==> src/rtl/reg_readout_serializer.sv <==
// Purpose: captures an N-bit register word on load_req/ready and shifts it out MSB-first as ser_data/ser_clk, then pulses ser_latch.
// Latency: ready falls the cycle after capture; ser_latch at N*DIV+1, ready back at N*DIV+2 (one extra DIV period when SER_PARITY_EN is defined).
// Backpressure: load_req is honoured only while ready=1; requests during a frame are dropped, not queued.
module reg_readout_serializer #(
    parameter int N   = 16,
    parameter int DIV = 4
) (
    input  logic         clk,
    input  logic         Reset,
    input  logic [N-1:0] REG_VALUE,
    input  logic         load_req,
    output logic         ready,
    output logic         busy,
    output logic         ser_data,
    output logic         ser_clk,
    output logic         ser_latch
);

`ifdef SER_PARITY_EN
    localparam int NBITS = N + 1;
`else
    localparam int NBITS = N;
`endif

    localparam int DW = $clog2(DIV);
    localparam int CW = $clog2(NBITS + 1);

    localparam logic [DW-1:0] DIV_LAST = DW'(DIV - 1);
    localparam logic [DW-1:0] HALF_M1  = DW'(DIV / 2 - 1);
    localparam logic [CW-1:0] BIT_LAST = CW'(NBITS - 1);

    typedef enum logic [1:0] {
        IDLE  = 2'd0,
        SHIFT = 2'd1,
        LATCH = 2'd2
    } state_t;

    state_t          state;
    logic [N-1:0]    shreg;
    logic [CW-1:0]   bitcnt;
    logic [DW-1:0]   divcnt;
    logic            next_bit;

`ifdef SER_PARITY_EN
    logic            par;

    // Bit presented after the current one: parity follows the last data bit.
    always_comb begin
        next_bit = shreg[N-2];
        if (bitcnt == CW'(N - 1)) begin
            next_bit = par;
        end
    end

    // Even parity of the captured word, frozen for the whole frame.
    always_ff @(posedge clk or negedge Reset) begin
        if (!Reset) begin
            par <= 1'b0;
        end else if (state == IDLE && load_req && ready) begin
            par <= ^REG_VALUE;
        end
    end
`else
    // Bit presented after the current one is the next shift register MSB.
    always_comb begin
        next_bit = shreg[N-2];
    end
`endif

    // Frame FSM: all link outputs are registered and computed from the next-cycle state.
    always_ff @(posedge clk or negedge Reset) begin
        if (!Reset) begin
            state     <= IDLE;
            shreg     <= '0;
            bitcnt    <= '0;
            divcnt    <= '0;
            ready     <= 1'b1;
            busy      <= 1'b0;
            ser_data  <= 1'b0;
            ser_clk   <= 1'b0;
            ser_latch <= 1'b0;
        end else begin
            case (state)
                IDLE: begin
                    if (load_req && ready) begin
                        state    <= SHIFT;
                        shreg    <= REG_VALUE;
                        bitcnt   <= '0;
                        divcnt   <= '0;
                        ready    <= 1'b0;
                        busy     <= 1'b1;
                        ser_data <= REG_VALUE[N-1];
                        ser_clk  <= 1'b0;
                    end
                end
                SHIFT: begin
                    if (divcnt == DIV_LAST) begin
                        divcnt  <= '0;
                        ser_clk <= 1'b0;
                        shreg   <= {shreg[N-2:0], 1'b0};
                        bitcnt  <= bitcnt + 1'b1;
                        if (bitcnt == BIT_LAST) begin
                            state     <= LATCH;
                            ser_data  <= 1'b0;
                            ser_latch <= 1'b1;
                        end else begin
                            ser_data <= next_bit;
                        end
                    end else begin
                        divcnt  <= divcnt + 1'b1;
                        // High for the second half of the bit period.
                        ser_clk <= (divcnt >= HALF_M1);
                    end
                end
                LATCH: begin
                    state     <= IDLE;
                    ser_latch <= 1'b0;
                    ready     <= 1'b1;
                    busy      <= 1'b0;
                end
                default: begin
                    state     <= IDLE;
                    ser_latch <= 1'b0;
                    ser_data  <= 1'b0;
                    ser_clk   <= 1'b0;
                    ready     <= 1'b1;
                    busy      <= 1'b0;
                end
            endcase
        end
    end

endmodule

==> config.mk <==
export PLATFORM = asap7
export DESIGN_NAME = reg_readout_serializer
export DESIGN_NICKNAME = d
export VERILOG_FILES = /design/src/rtl/reg_readout_serializer.sv
export SDC_FILE = /design/constraint.sdc
export NUM_CORES = 1
export LEC_CHECK = 0
export ABC_AREA = 1
export BUFFER_PORTS_ARGS = -buffer_cell BUFx4_ASAP7_75t_R
export CAP_MARGIN = 20
export CORE_MARGIN = 1.2
export CORE_UTILIZATION = 58
export CORNER = WC
export DETAILED_ROUTE_END_ITERATION = 8
export PLACE_DENSITY_LB_ADDON = 0.05
export SLEW_MARGIN = 20
export SYNTH_ARGS = -nofsm -noshare
export SYNTH_HDL_FRONTEND = slang
export SYNTH_SLANG_ARGS = --single-unit
==> constraint.sdc <==
# times in ps, capacitances in fF
create_clock -name clk -period 465 [get_ports clk]
set_input_delay 69.75 -clock clk [delete_from_list [all_inputs] [get_ports clk]]
set_output_delay 69.75 -clock clk [all_outputs]
set_load 2 [all_outputs]
Word-level counts from Yosys, hierarchy flattened
Cells that the tools add are included.

word-level totals
  bits in read-only memories = 0
  RAM bits = 0
  memories = 0
  register bits = 29
  word-level logic and storage cells = 58
  input bits = 19
  latch bits = 0

operators by class
  reductions and logical operators = 10
  add/sub/neg operators = 2
  divide/modulo/power cells = 0
  equal/unequal tests = 7
  bitwise gates (word level) = 3
  shift-type cells = 0
  $mul = 0
  muxes and demuxes = 26
  $lt $le $gt $ge = 1

operators with widths
  kind                                                               number
  two-way mux 15 bit                                                 2
  case mux 15 bit (2 select lines)                                   1
  AND reduction 3 bit                                                4
  two-way mux 2 bit                                                  5
  two-way mux 5 bit                                                  2
  case mux 5 bit (2 select lines)                                    1
  two-way mux 1 bit                                                  8
  case mux 2 bit (2 select lines)                                    2
  inequality test 2 bit, second input constant                       3
  case mux 1 bit (2 select lines)                                    3
  case mux 1 bit (3 select lines)                                    2
  AND reduction 2 bit                                                3
  adder 5 x 1 -> 5 bit, second input constant                        1
  equality test 5 x 4 -> 1 bit, second input constant                1
  equality test 2 bit, second input constant                         2
  inverter 1 bit                                                     3
  adder 2 x 1 -> 2 bit, second input constant                        1
  equality test 2 x 1 -> 1 bit, second input constant                1
  greater-or-equal comparator 2 x 1 -> 1 bit, second input constant  1
  logical NOT 2 bit                                                  1
  nonzero test 2 bit                                                 1
  logical AND 1 bit                                                  1

Longest topological paths before layout
Gate-level depths: netlist of run 1.

  depth after elaboration = 4
  depth in mapped cells = 8
  gate-level depth less buffers = 7

Worst setup path after synthesis of run 1
OpenSTA, ideal clock, no wires.

  kind = flip-flop to flip-flop
  from = reg state[1]
  to = reg bitcnt[1]
  period minus slack after synthesis = 398.4 ps
  path slack = 66.6 ps
  data arrival time = 361.5 ps
  stages on the path, launching flop included = 9
  setup time = 36.9 ps
  data required time = 428.1 ps
  path through = DFFASRHQNx1 INVx2 NOR2x2 AO21x1 BUFx6f NAND2x2 BUFx12f NAND2x2 OAI21x1

between the ends
  cells in the longest elaborated chain, start to end = 3
  elaborated cells on any way between the ends = 7

ends and longest elaborated chain
  item                                                                                 RTL line  source
  start: declaration                                                                   38        state_t state;
  start signal: assignment                                                             73        state <= IDLE;
  start signal: assignment                                                             86        state <= SHIFT;
  start signal: assignment                                                             103       state <= LATCH;
  equality test 2 x 1 -> 1 bit / logical NOT 2 bit (equally long branches)             83        case (state)
  inequality test 2 bit (no source line) / nonzero test 2 bit (equally long branches)  n/a
  AND reduction 3 bit (no source line)                                                 n/a
  end signal: assignment                                                               101       bitcnt <= bitcnt + 1'b1;
  end: declaration                                                                     40        logic [CW-1:0] bitcnt;

Parallel ways exist; a longest one is shown, timed or not.
A chain may end at the register's enable or synchronous reset.

Worst setup path in the final report of run 1
  from = reg state[1]
  to = reg ser_data

between the ends
  cells in the longest elaborated chain, start to end = 3
  elaborated cells on any way between the ends = 8

ends and longest elaborated chain
  item                                                                             RTL line  source
  equality test 2 x 1 -> 1 bit (tied with other cells)                             83
  inequality test 2 bit (no source line) / inverter 1 bit (equally long branches)  n/a
  AND reduction 3 bit (no source line)                                             n/a
  end signal: assignment                                                           92        ser_data <= REG_VALUE[N-1];
  end signal: assignment                                                           107       ser_data <= next_bit;
  end: declaration                                                                 14        output logic ser_data,

Parallel ways exist; a longest one is shown, timed or not.

==> results of run 1 <==
-- final cells by class --
| cell class | instances | area [µm²] |
|---|---|---|
| Clock buffer | 6 | 0.569 |
| Clock inverter | 2 | 0.146 |
| Fill cell | 215 | 10.5 |
| Inverter | 20 | 0.919 |
| Multi-Input combinational cell | 111 | 11.0 |
| Sequential cell | 29 | 11.0 |
| Tap cell | 46 | 1.34 |
| Tie cell | 29 | 1.27 |
| Timing Repair Buffer | 28 | 2.81 |
-- power groups by stage --
stage               clock [mW]  combinational, mW  sequential, mW
floorplan                    0              0.117           0.102
global placement             0              0.128           0.104
detailed placement           0              0.131           0.104
CTS                     0.0385              0.131           0.103
global route            0.0402              0.138           0.105
finish                  0.0378              0.131           0.103
-- layer usage --
metal,vias up,wire length [µm],track usage [%]
M1,630,-,-
M2,864,128,13.4
M3,101,208,14.1
M4,18,48,3.28
M5,0,18,2.92
M6,0,0,0
M7,-,0,0
-- flip-flops by register name, indices dropped and copies added, names as in the netlist --
signal     cells
busy           1
shreg         15
ser_latch      1
ser_clk        1
bitcnt         5
divcnt         2
ready          1
ser_data       1
state          2
-- kinds of logic after synthesis --
logic type      count (synthesis)  share of synthesized area [%]
compound gates                 67                           28.2
simple gates                   44                           17.9
flops                          29                           46.0
buf+inv                        28                           7.74
other cells                     1                          0.183
-- Yosys cell counts (all sizes together) --
cell type / number / share of area (%)
AOI211: 1 / 0.73
OAI21: 21 / 10
BUF: 8 / 3.9
AND2: 2 / 0.73
OAI22: 1 / 0.61
TIEHI: 1 / 0.18
NAND2: 17 / 7.2
NAND3: 2 / 1.3
OA21: 2 / 0.85
AOI21: 3 / 1.5
INV: 20 / 3.8
NOR2: 22 / 8.3
AO21: 39 / 14
DFFASRHQN: 29 / 46
AND3: 1 / 0.37
-- stage by stage --
step	std cells	hold slack [ps]	power, mW	worst slack (ps)
floorplan	197	26.9	0.219	66.6
global placement	263	82.7	0.232	73.8
detailed placement	263	82.8	0.235	64.9
CTS	271	3.62	0.273	60.8
global route	271	0.541	0.283	45.1
finish	271	1.33	0.271	60.5
-- how the worst max path moves through the flow --
stage | from | to | depth (start not counted)
finish | state[1] | ser_data | 7
global route | state[1] | bitcnt[4] | 8
CTS | state[1] | ser_data | 7
detailed placement | state[1] | bitcnt[3] | 8
global placement | state[1] | bitcnt[3] | 8
floorplan | state[1] | bitcnt[1] | 8
==> out/results.txt, run 1 <==
Total length of routed wires = 403 µm
Placer's final routability congestion estimate = 0.489
Largest buffer count on any clock path = 2
Critical path's most frequent cell = AOI21x1_ASAP7_75t_R
Layout-stage area growth over the synthesis result = 21.6%
Kind of end point of the critical path = register
Post-place instance area = 28.4 µm²
Actual slew at the worst max-slew pin = 156 ps
Number of buffers created by CTS = 5
Worst Path Class, Setup = reg -> reg
Resized cells post-CTS = 0
Part of the Yosys area used for sequential elements = 46.0%
Share of cells above drive strength 1 = 21.3%
Part of the total power dissipated in the clock network = 13.9%
Height of the chip = 8.82 µm
Maximum clock skew at final layout = 6.97 ps
Total clock sinks = 29
CTS tree = built
Number of levels in the clock H-tree = 2
Initial core utilization = 60.4%
Row count = 23
Hpwl dp = 298 µm
Wire length per cell = 1.49 µm
Total setup buffers inserted after CTS = 0
Top cell family by delay on the critical path = buffers and inverters
Number of routed nets with antenna violations = 0
Clock slew at reported path FFs = 46 ps
Routed vias = 1613
Number of buffers inserted by port buffering = 23
Data required time at the worst endpoint = 511 ps
Minimum clock period = 404 ps
Synthesized cell area = 23.9 µm²
Hold violation count in the final report = 0
IO Pins = 24
Internal power of the cells = 0.161 mW
Core region area = 39.6 µm²
Reg2Reg Depth = 7
Inserted Diodes = 0
Setup repair after global routing missed its margin = no
Initial detailed-routing violation count = 51
Synthesized flop and latch total = 29
Syn. warnings = 1
Arrival @ worst endpoint = 451 ps
Ratio of routed vias to standard cells = 5.95
Worst-path cell with the longest stage delay = DFFASRHQNx1_ASAP7_75t_R
Max FO, Critical Path = 17
Power spent charging and discharging nets = 0.110 mW
Post-route standard cell area excluding fillers = 29.1 µm²
Number of hold buffers added after CTS = 0
Critical path's largest stage delay = 125 ps
Max-Slew Margin vs Limit = 51.2%
Worst path cell trace = BUFx2, NAND2x2, NOR2x1, INVx2, BUFx3, AOI21x1, AOI21x1
PwrDens = 9330 nW/µm²
Global-route wire length before repair = 686 µm
Crit Reg-Reg Startpoint = state[1]
Maximum number of pins on one net before global-route repair = 34
Endpoint of the most critical register-to-register path = ser_data
Clock Latency Late Sink = 75 ps
Count of unresolved DRC violations after routing = 0
Count of TritonRoute iterations in the first routing pass = 2
Final net count = 243
Die Footprint = 77.8 µm²
Highest ir drop seen on vdd = 3.51 mV
Total negative setup slack = 0 ps
Post-Syn Instances = 169
Die width = 8.82 µm
Number of pins with negative max-slew slack in the final report = 0
Synthesized area per cell = 0.141 µm²
Synth cell types = 21
Max capacitance violation total = 0
Most frequent cells in the layout = 39 x AO21x1_ASAP7_75t_R, 29 x DFFASRHQNx1_ASAP7_75t_R, 29 x TIEHIx1_ASAP7_75t_R
Leading cell type in the layout, fill and taps excluded = AO21x1_ASAP7_75t_R
Overflow left after global routing = 0
Switch share = 40.6%
Gate power share = 48.1%
Sequential share of power = 37.9%
Leak Pwr = 273 nW
Vias in the first global route = 1586
Setup slack on the worst flop-to-flop path = 61 ps
Global router's overall resource usage = 6.87%
Result of the run = finished clean
CP Buf/Inv Count = 3
Cell chosen for the clock root = BUFx2_ASAP7_75t_R
Utilization after layout = 73.5%
CP startpoint kind = register
Share of the clock period used by the worst path after layout = 87.0%
Highest attainable clock frequency = 2470 MHz
Worst min path class = in -> async
Setup violations, final = 0
Note: power is estimated with default switching activity, not from simulation.
==> run 2, diff against run 1 <==
--- a/config.mk
+++ b/config.mk
@@ -12,6 +12,8 @@
 export CORE_UTILIZATION = 58
 export CORNER = WC
 export DETAILED_ROUTE_END_ITERATION = 8
+export GPL_TIMING_DRIVEN = 0
+export HOLD_SLACK_MARGIN = 8.0
 export PLACE_DENSITY_LB_ADDON = 0.05
 export SLEW_MARGIN = 20
 export SYNTH_ARGS = -nofsm -noshare
==> run 2 against run 1 <==
Net effect: register-to-register slack lost 26 ps; first-iteration DRC count shrank 57%; final area grew 2.6%; die area is the same; critical endpoint is now bitcnt[1].
==> out/results.txt, run 2 (same netlist as run 1, synthesis figures left out) <==
Routed vias = 1619 (+0.37%)
Share of the clock period used by the worst path after layout = 92.6% (+5.6 points)
Actual slew at the worst max-slew pin = 118 ps (-38.5 ps)
Cell chosen for the clock root = BUFx2_ASAP7_75t_R
Core region area = 39.6 µm² (unchanged)
Worst path cell trace = INVx2, NOR2x2, AO21x1, BUFx6f, NAND2x2, BUFx12f, NAND2x2, OAI21x1
Max FO, Critical Path = 10 (-7)
Utilization after layout = 75.4% (+1.9 points)
Highest attainable clock frequency = 2320 MHz (-6.1%)
Result of the run = finished clean
CTS tree = built
Number of routed nets with antenna violations = 0 (unchanged)
Row count = 23 (unchanged)
Number of pins with negative max-slew slack in the final report = 0 (unchanged)
Global router's overall resource usage = 7.29% (+0.42 points)
Worst Path Class, Setup = reg -> reg
Die width = 8.82 µm (unchanged)
Worst-path cell with the longest stage delay = DFFASRHQNx1_ASAP7_75t_R
Hold violation count in the final report = 0 (unchanged)
Vias in the first global route = 1687 (+6.4%)
Global-route wire length before repair = 725 µm (+5.7%)
CP startpoint kind = register
Initial detailed-routing violation count = 22 (-57%)
Height of the chip = 8.82 µm (unchanged)
Number of buffers inserted by port buffering = 23 (unchanged)
Leak Pwr = 287 nW (+5.3%)
Number of buffers created by CTS = 5 (unchanged)
Max capacitance violation total = 0 (unchanged)
Critical path's most frequent cell = NAND2x2_ASAP7_75t_R
Overflow left after global routing = 0 (unchanged)
Initial core utilization = 60.4% (unchanged)
Gate power share = 48.2% (about the same)
Power spent charging and discharging nets = 0.112 mW (+1.4%)
Post-Route Hold Slack = 28.4 ps (+27.1 ps)
Arrival @ worst endpoint = 475 ps (+24 ps)
Clock Latency Late Sink = 74 ps (about the same)
Share of cells above drive strength 1 = 22.7% (+1.4 points)
Total clock sinks = 29 (unchanged)
Resized cells post-CTS = 0 (unchanged)
Data required time at the worst endpoint = 510 ps (-2 ps)
Setup violations, final = 0 (unchanged)
Part of the total power dissipated in the clock network = 16.0% (+2.1 points)
Total negative setup slack = 0 ps (unchanged)
Final net count = 247 (+1.6%)
Most frequent cells in the layout = 39 x AO21x1_ASAP7_75t_R, 29 x DFFASRHQNx1_ASAP7_75t_R, 29 x TIEHIx1_ASAP7_75t_R
Leading cell type in the layout, fill and taps excluded = AO21x1_ASAP7_75t_R
Flip-flop count of the largest register, all copies and words added = 15 (unchanged)
Minimum clock period = 431 ps (+26.1 ps)
Critical path's largest stage delay = 141 ps (+16 ps)
Clock slew at reported path FFs = 42 ps (-4 ps)
Ratio of routed vias to standard cells = 5.89 (-1.1%)
Sequential share of power = 35.8% (-2.1 points)
Highest ir drop seen on vdd = 3.02 mV (-14%)
Die Footprint = 77.8 µm² (unchanged)
Wire length per cell = 1.55 µm (+4.2%)
Final Non-Filler Cells = 275 (+1.5%)
Worst min path class = in -> async
Largest buffer count on any clock path = 2 (unchanged)
Max-Slew Margin vs Limit = 63.2% (+12 points)
Layout-stage area growth over the synthesis result = 24.7%
Total length of routed wires = 426 µm (+5.7%)
Biggest regs = shreg x15, bitcnt x5
Register with the most flip-flops = shreg
Maximum clock skew at final layout = 6.75 ps (-0.229 ps)
Maximum number of pins on one net before global-route repair = 30 (-12%)
Internal power of the cells = 0.176 mW (+9.2%)
Count of TritonRoute iterations in the first routing pass = 4 (+2)
Setup repair after global routing missed its margin = no
Placer's final routability congestion estimate = 0.484 (-1.2%)
Kind of end point of the critical path = register
IO Pins = 24 (unchanged)
Total instance count after detailed placement = 266 (+1.1%)
Hpwl dp = 338 µm (+13%)
Number of levels in the clock H-tree = 2 (unchanged)
Count of unresolved DRC violations after routing = 0 (unchanged)
Inserted Diodes = 0 (unchanged)
Switch share = 38.9% (-1.8 points)
PwrDens = 9650 nW/µm² (+3.4%)
## run 2: repair_timing
item | CTS | global route
hold endpoints to repair | 19 | 0
setup buffers | 0 | 0
hold buffers | 1 | 0
## run 2: power by group through the flow
stage                     logic [mW]  clock network [mW]  registers, mW
after floorplan                0.117                   0          0.102
after global placement         0.134                   0          0.104
after detailed placement       0.139                   0          0.105
after CTS                      0.139              0.0463          0.103
after global routing           0.146              0.0480          0.105
final                          0.139              0.0460          0.103
## run 2: worst paths after layout
check | depth (start not counted) | slack, ps | end | start
max | 8 | 34 | bitcnt[1] | state[1]
min | 2 | 28 | shreg[0] | Reset
max reg2reg | 8 | 34 | bitcnt[1] | state[1]
min reg2reg | 1 | 83 | ser_clk | ser_clk
max in group asynchronous | 2 | 371 | ready | Reset
min in group clk | 3 | 36 | shreg[0] | REG_VALUE[0]
## run 2: final cells by class
class | instances | area [µm²]
Buffer | 8 | 0.933
Tap cell | 46 | 1.34
Timing Repair Buffer | 24 | 2.42
Multi-Input combinational cell | 111 | 11.0
Clock buffer | 8 | 0.919
Fill cell | 218 | 9.75
Inverter | 20 | 0.919
Sequential cell | 29 | 11.0
Tie cell | 29 | 1.27
## run 2: critical path: cells and delay by family (launching register included)
family | cells | cell delay (ps)
DFF | 1 | 141
and+or+nand+nor | 3 | 85
buffers and inverters | 3 | 114
AOI/OAI and AO/OA | 2 | 58
## run 2: layer usage
metal  track usage, %  wire (µm)  vias up
M7                  0          0        -
M1                  -          -      638
M5               2.92         17        0
M4               2.70         37       21
M3               15.9        231       87
M6                  0          0        0
M2               14.0        140      873
## run 2: through the flow
stage               worst slack [ps]  total power [mW]  instance area, µm²
CTS                             31.9             0.289                29.8
global route                    17.7             0.299                29.8
finish                          34.4             0.288                29.8
floorplan                       66.6             0.219                25.1
global placement                43.4             0.238                28.8
detailed placement              36.7             0.243                28.8
==> run 3, diff against run 2 <==
--- a/config.mk
+++ b/config.mk
@@ -15,6 +15,7 @@
 export GPL_TIMING_DRIVEN = 0
 export HOLD_SLACK_MARGIN = 8.0
 export PLACE_DENSITY_LB_ADDON = 0.05
+export REMOVE_ABC_BUFFERS = 1
 export SLEW_MARGIN = 20
 export SYNTH_ARGS = -nofsm -noshare
 export SYNTH_HDL_FRONTEND = slang
==> run 3 against run 2 <==
Net effect: sequential cell count is the same; sequential power is essentially flat; utilization shrank 0.85 points; die area is the same; sequential share of layout area grew 0.42 points; wire length shrank 1.6%; total power shrank 7.2%; final area shrank 1.1%; cell count grew 1.1%; setup slack lost 2.4 ps.
==> out/results.txt, run 3 (same netlist as run 1, synthesis figures left out) <==
Result of the run = finished clean
Biggest regs = shreg x15, bitcnt x5
Height of the chip = 8.82 µm (unchanged)
Sum of M4 wire segment lengths after detailed routing = 52 µm (+41%)
Maximum clock skew at final layout = 6.21 ps (-0.535 ps)
Highest ir drop seen on vdd = 3.25 mV (+7.5%)
Worst-path cell with the longest stage delay = DFFASRHQNx1_ASAP7_75t_R
CP Buf/Inv Count = 3 (unchanged)
PwrDens = 9060 nW/µm² (-6.1%)
Number of buffers inserted by port buffering = 23 (unchanged)
Fillers = 223 (+2.3%)
Clock slew at reported path FFs = 42 ps (about the same)
Critical path's largest stage delay = 121 ps (-21 ps)
DR top layer = M5
Total clock sinks = 29 (unchanged)
Utilization after layout = 74.5% (-0.85 points)
Part of the total power dissipated in the clock network = 11.9% (-4.1 points)
Initial core utilization = 60.4% (unchanged)
PnR worst setup slack = 32.0 ps (-2.45 ps)
Inserted Diodes = 0 (unchanged)
Post-place instance area = 27.9 µm² (-3.2%)
Global router's overall resource usage = 7.14% (-0.15 points)
Wire length per cell = 1.51 µm (-2.7%)
Number of routed nets with antenna violations = 0 (unchanged)
Number of levels in the clock H-tree = 2 (unchanged)
Post-Route Hold Slack = 33.2 ps (+4.82 ps)
Global-route wire length before repair = 714 µm (-1.5%)
Placer's final routability congestion estimate = 0.511 (+5.6%)
Setup repair after global routing missed its margin = no
Number of pins with negative max-slew slack in the final report = 0 (unchanged)
Highest attainable clock frequency = 2310 MHz (-0.56%)
Worst Path Class, Setup = reg -> reg
Top cell family by delay on the critical path = buffers and inverters
Count of unresolved DRC violations after routing = 0 (unchanged)
Data required time at the worst endpoint = 508 ps (-2 ps)
Final Non-Filler Cells = 278 (+1.1%)
Flip-flop count of the largest register, all copies and words added = 15 (unchanged)
Number of buffers created by CTS = 5 (unchanged)
Leak Pwr = 275 nW (-4.2%)
Kind of end point of the critical path = register
Actual slew at the worst max-slew pin = 196 ps (+78.6 ps)
Maximum number of pins on one net before global-route repair = 30 (unchanged)
Routed vias = 1692 (+4.5%)
Largest buffer count on any clock path = 2 (unchanged)
Count of TritonRoute iterations in the first routing pass = 3 (-1)
Vias in the first global route = 1594 (-5.5%)
Share of the clock period used by the worst path after layout = 93.1% (+0.53 points)
Total instance count after detailed placement = 258 (-3.0%)
Power spent charging and discharging nets = 0.109 mW (-2.2%)
Die width = 8.82 µm (unchanged)
Hold violation count in the final report = 0 (unchanged)
CTS tree = built
Max FO, Critical Path = 19 (+9)
Switch share = 40.9% (+2.1 points)
Register with the most flip-flops = shreg
IO Pins = 24 (unchanged)
Worst min path class = in -> async
Critical path's most frequent cell = NAND2x2_ASAP7_75t_R
Max-Slew Margin vs Limit = 38.7% (-25 points)
Internal power of the cells = 0.157 mW (-10%)
CP startpoint kind = register
Post-route standard cell area excluding fillers = 29.5 µm² (-1.1%)
Cell chosen for the clock root = BUFx2_ASAP7_75t_R
M2 Wirelength = 140 µm (unchanged)
Core region area = 39.6 µm² (unchanged)
Total negative setup slack = 0 ps (unchanged)
Total M3 wirelength after detailed routing = 208 µm (-10%)
Die Footprint = 77.8 µm² (unchanged)
Row count = 23 (unchanged)
Hpwl dp = 272 µm (-20%)
Sequential share of power = 38.4% (+2.6 points)
Share of cells above drive strength 1 = 23.7% (+1.0 points)
Gate power share = 49.7% (+1.5 points)
Leading cell type in the layout, fill and taps excluded = AO21x1_ASAP7_75t_R
Post-Place Worst Slack = -185 ps (-222 ps)
Total length of routed wires = 419 µm (-1.6%)
Layout-stage area growth over the synthesis result = 23.3%
Worst path cell trace = INVx2, NAND2x2, NOR2x1, INVx3, NAND2x2, BUFx3, OAI21x1
Arrival @ worst endpoint = 476 ps (about the same)
Setup violations, final = 0 (unchanged)
Final net count = 250 (+1.2%)
Minimum clock period = 433 ps (+2.45 ps)
Ratio of routed vias to standard cells = 6.09 (+3.4%)
Overflow left after global routing = 0 (unchanged)
Most frequent cells in the layout = 38 x AO21x1_ASAP7_75t_R, 29 x DFFASRHQNx1_ASAP7_75t_R, 29 x TIEHIx1_ASAP7_75t_R
Clock Latency Late Sink = 72 ps (-2 ps)
Final Power = 0.267 mW (-7.2%)
Max capacitance violation total = 0 (unchanged)
Initial detailed-routing violation count = 32 (+45%)
[run 3: timing repair]
action                                  CTS  global route
setup buffers                             7             2
endpoints found under the hold margin     0            10
pin swaps                                 1             0
resized for setup                         2             1
hold buffers                              0             1
gates cloned                              2             0
endpoints found under the setup margin   22            10
[run 3: final cells by class]
class | instances | area [µm²] | area share (%)
multi-input cells | 113 | 11.3 | 38.2
inverters | 20 | 0.933 | 3.17
well taps | 46 | 1.34 | 4.55
tie cells | 29 | 1.27 | 4.30
clock buffers | 8 | 0.583 | 1.98
flip-flops and latches | 29 | 11.0 | 37.3
repair buffers | 33 | 3.09 | 10.5
[run 3: worst paths after layout]
path / from / endpoint / slack, ps / cells after the start
setup / recovery: state[0] / shreg[11] / 32 / 7
setup reg to reg: state[0] / shreg[11] / 32 / 7
hold reg to reg: ser_clk / ser_clk / 82 / 1
hold / removal: Reset / shreg[3] / 33 / 2
min in group clk: REG_VALUE[0] / shreg[0] / 39 / 3
max in group asynchronous: Reset / ready / 371 / 2
[run 3: per-layer routing]
layer,up-vias,track usage [%]
M1,646,-
M2,919,15.4
M3,111,14.6
M4,16,2.33
M5,0,2.54
M6,0,0
M7,-,0
[run 3: worst register-to-register path, stage delays in order (launching register included)]
cell                     delay, ps
DFFASRHQNx1_ASAP7_75t_R        121
INVx2_ASAP7_75t_R               30
NAND2x2_ASAP7_75t_R             34
NOR2x1_ASAP7_75t_R              38
INVx3_ASAP7_75t_R               54
NAND2x2_ASAP7_75t_R             54
BUFx3_ASAP7_75t_R               52
OAI21x1_ASAP7_75t_R             22
[run 3: power groups by stage]
stage	registers [mW]	clock network (mW)	logic, mW
5_1_grt	0.104	0.0343	0.140
3_3_place_gp	0.103	0	0.124
2_1_floorplan	0.102	0	0.107
3_5_place_dp	0.104	0	0.126
4_1_cts	0.102	0.0323	0.132
6_report	0.102	0.0319	0.133
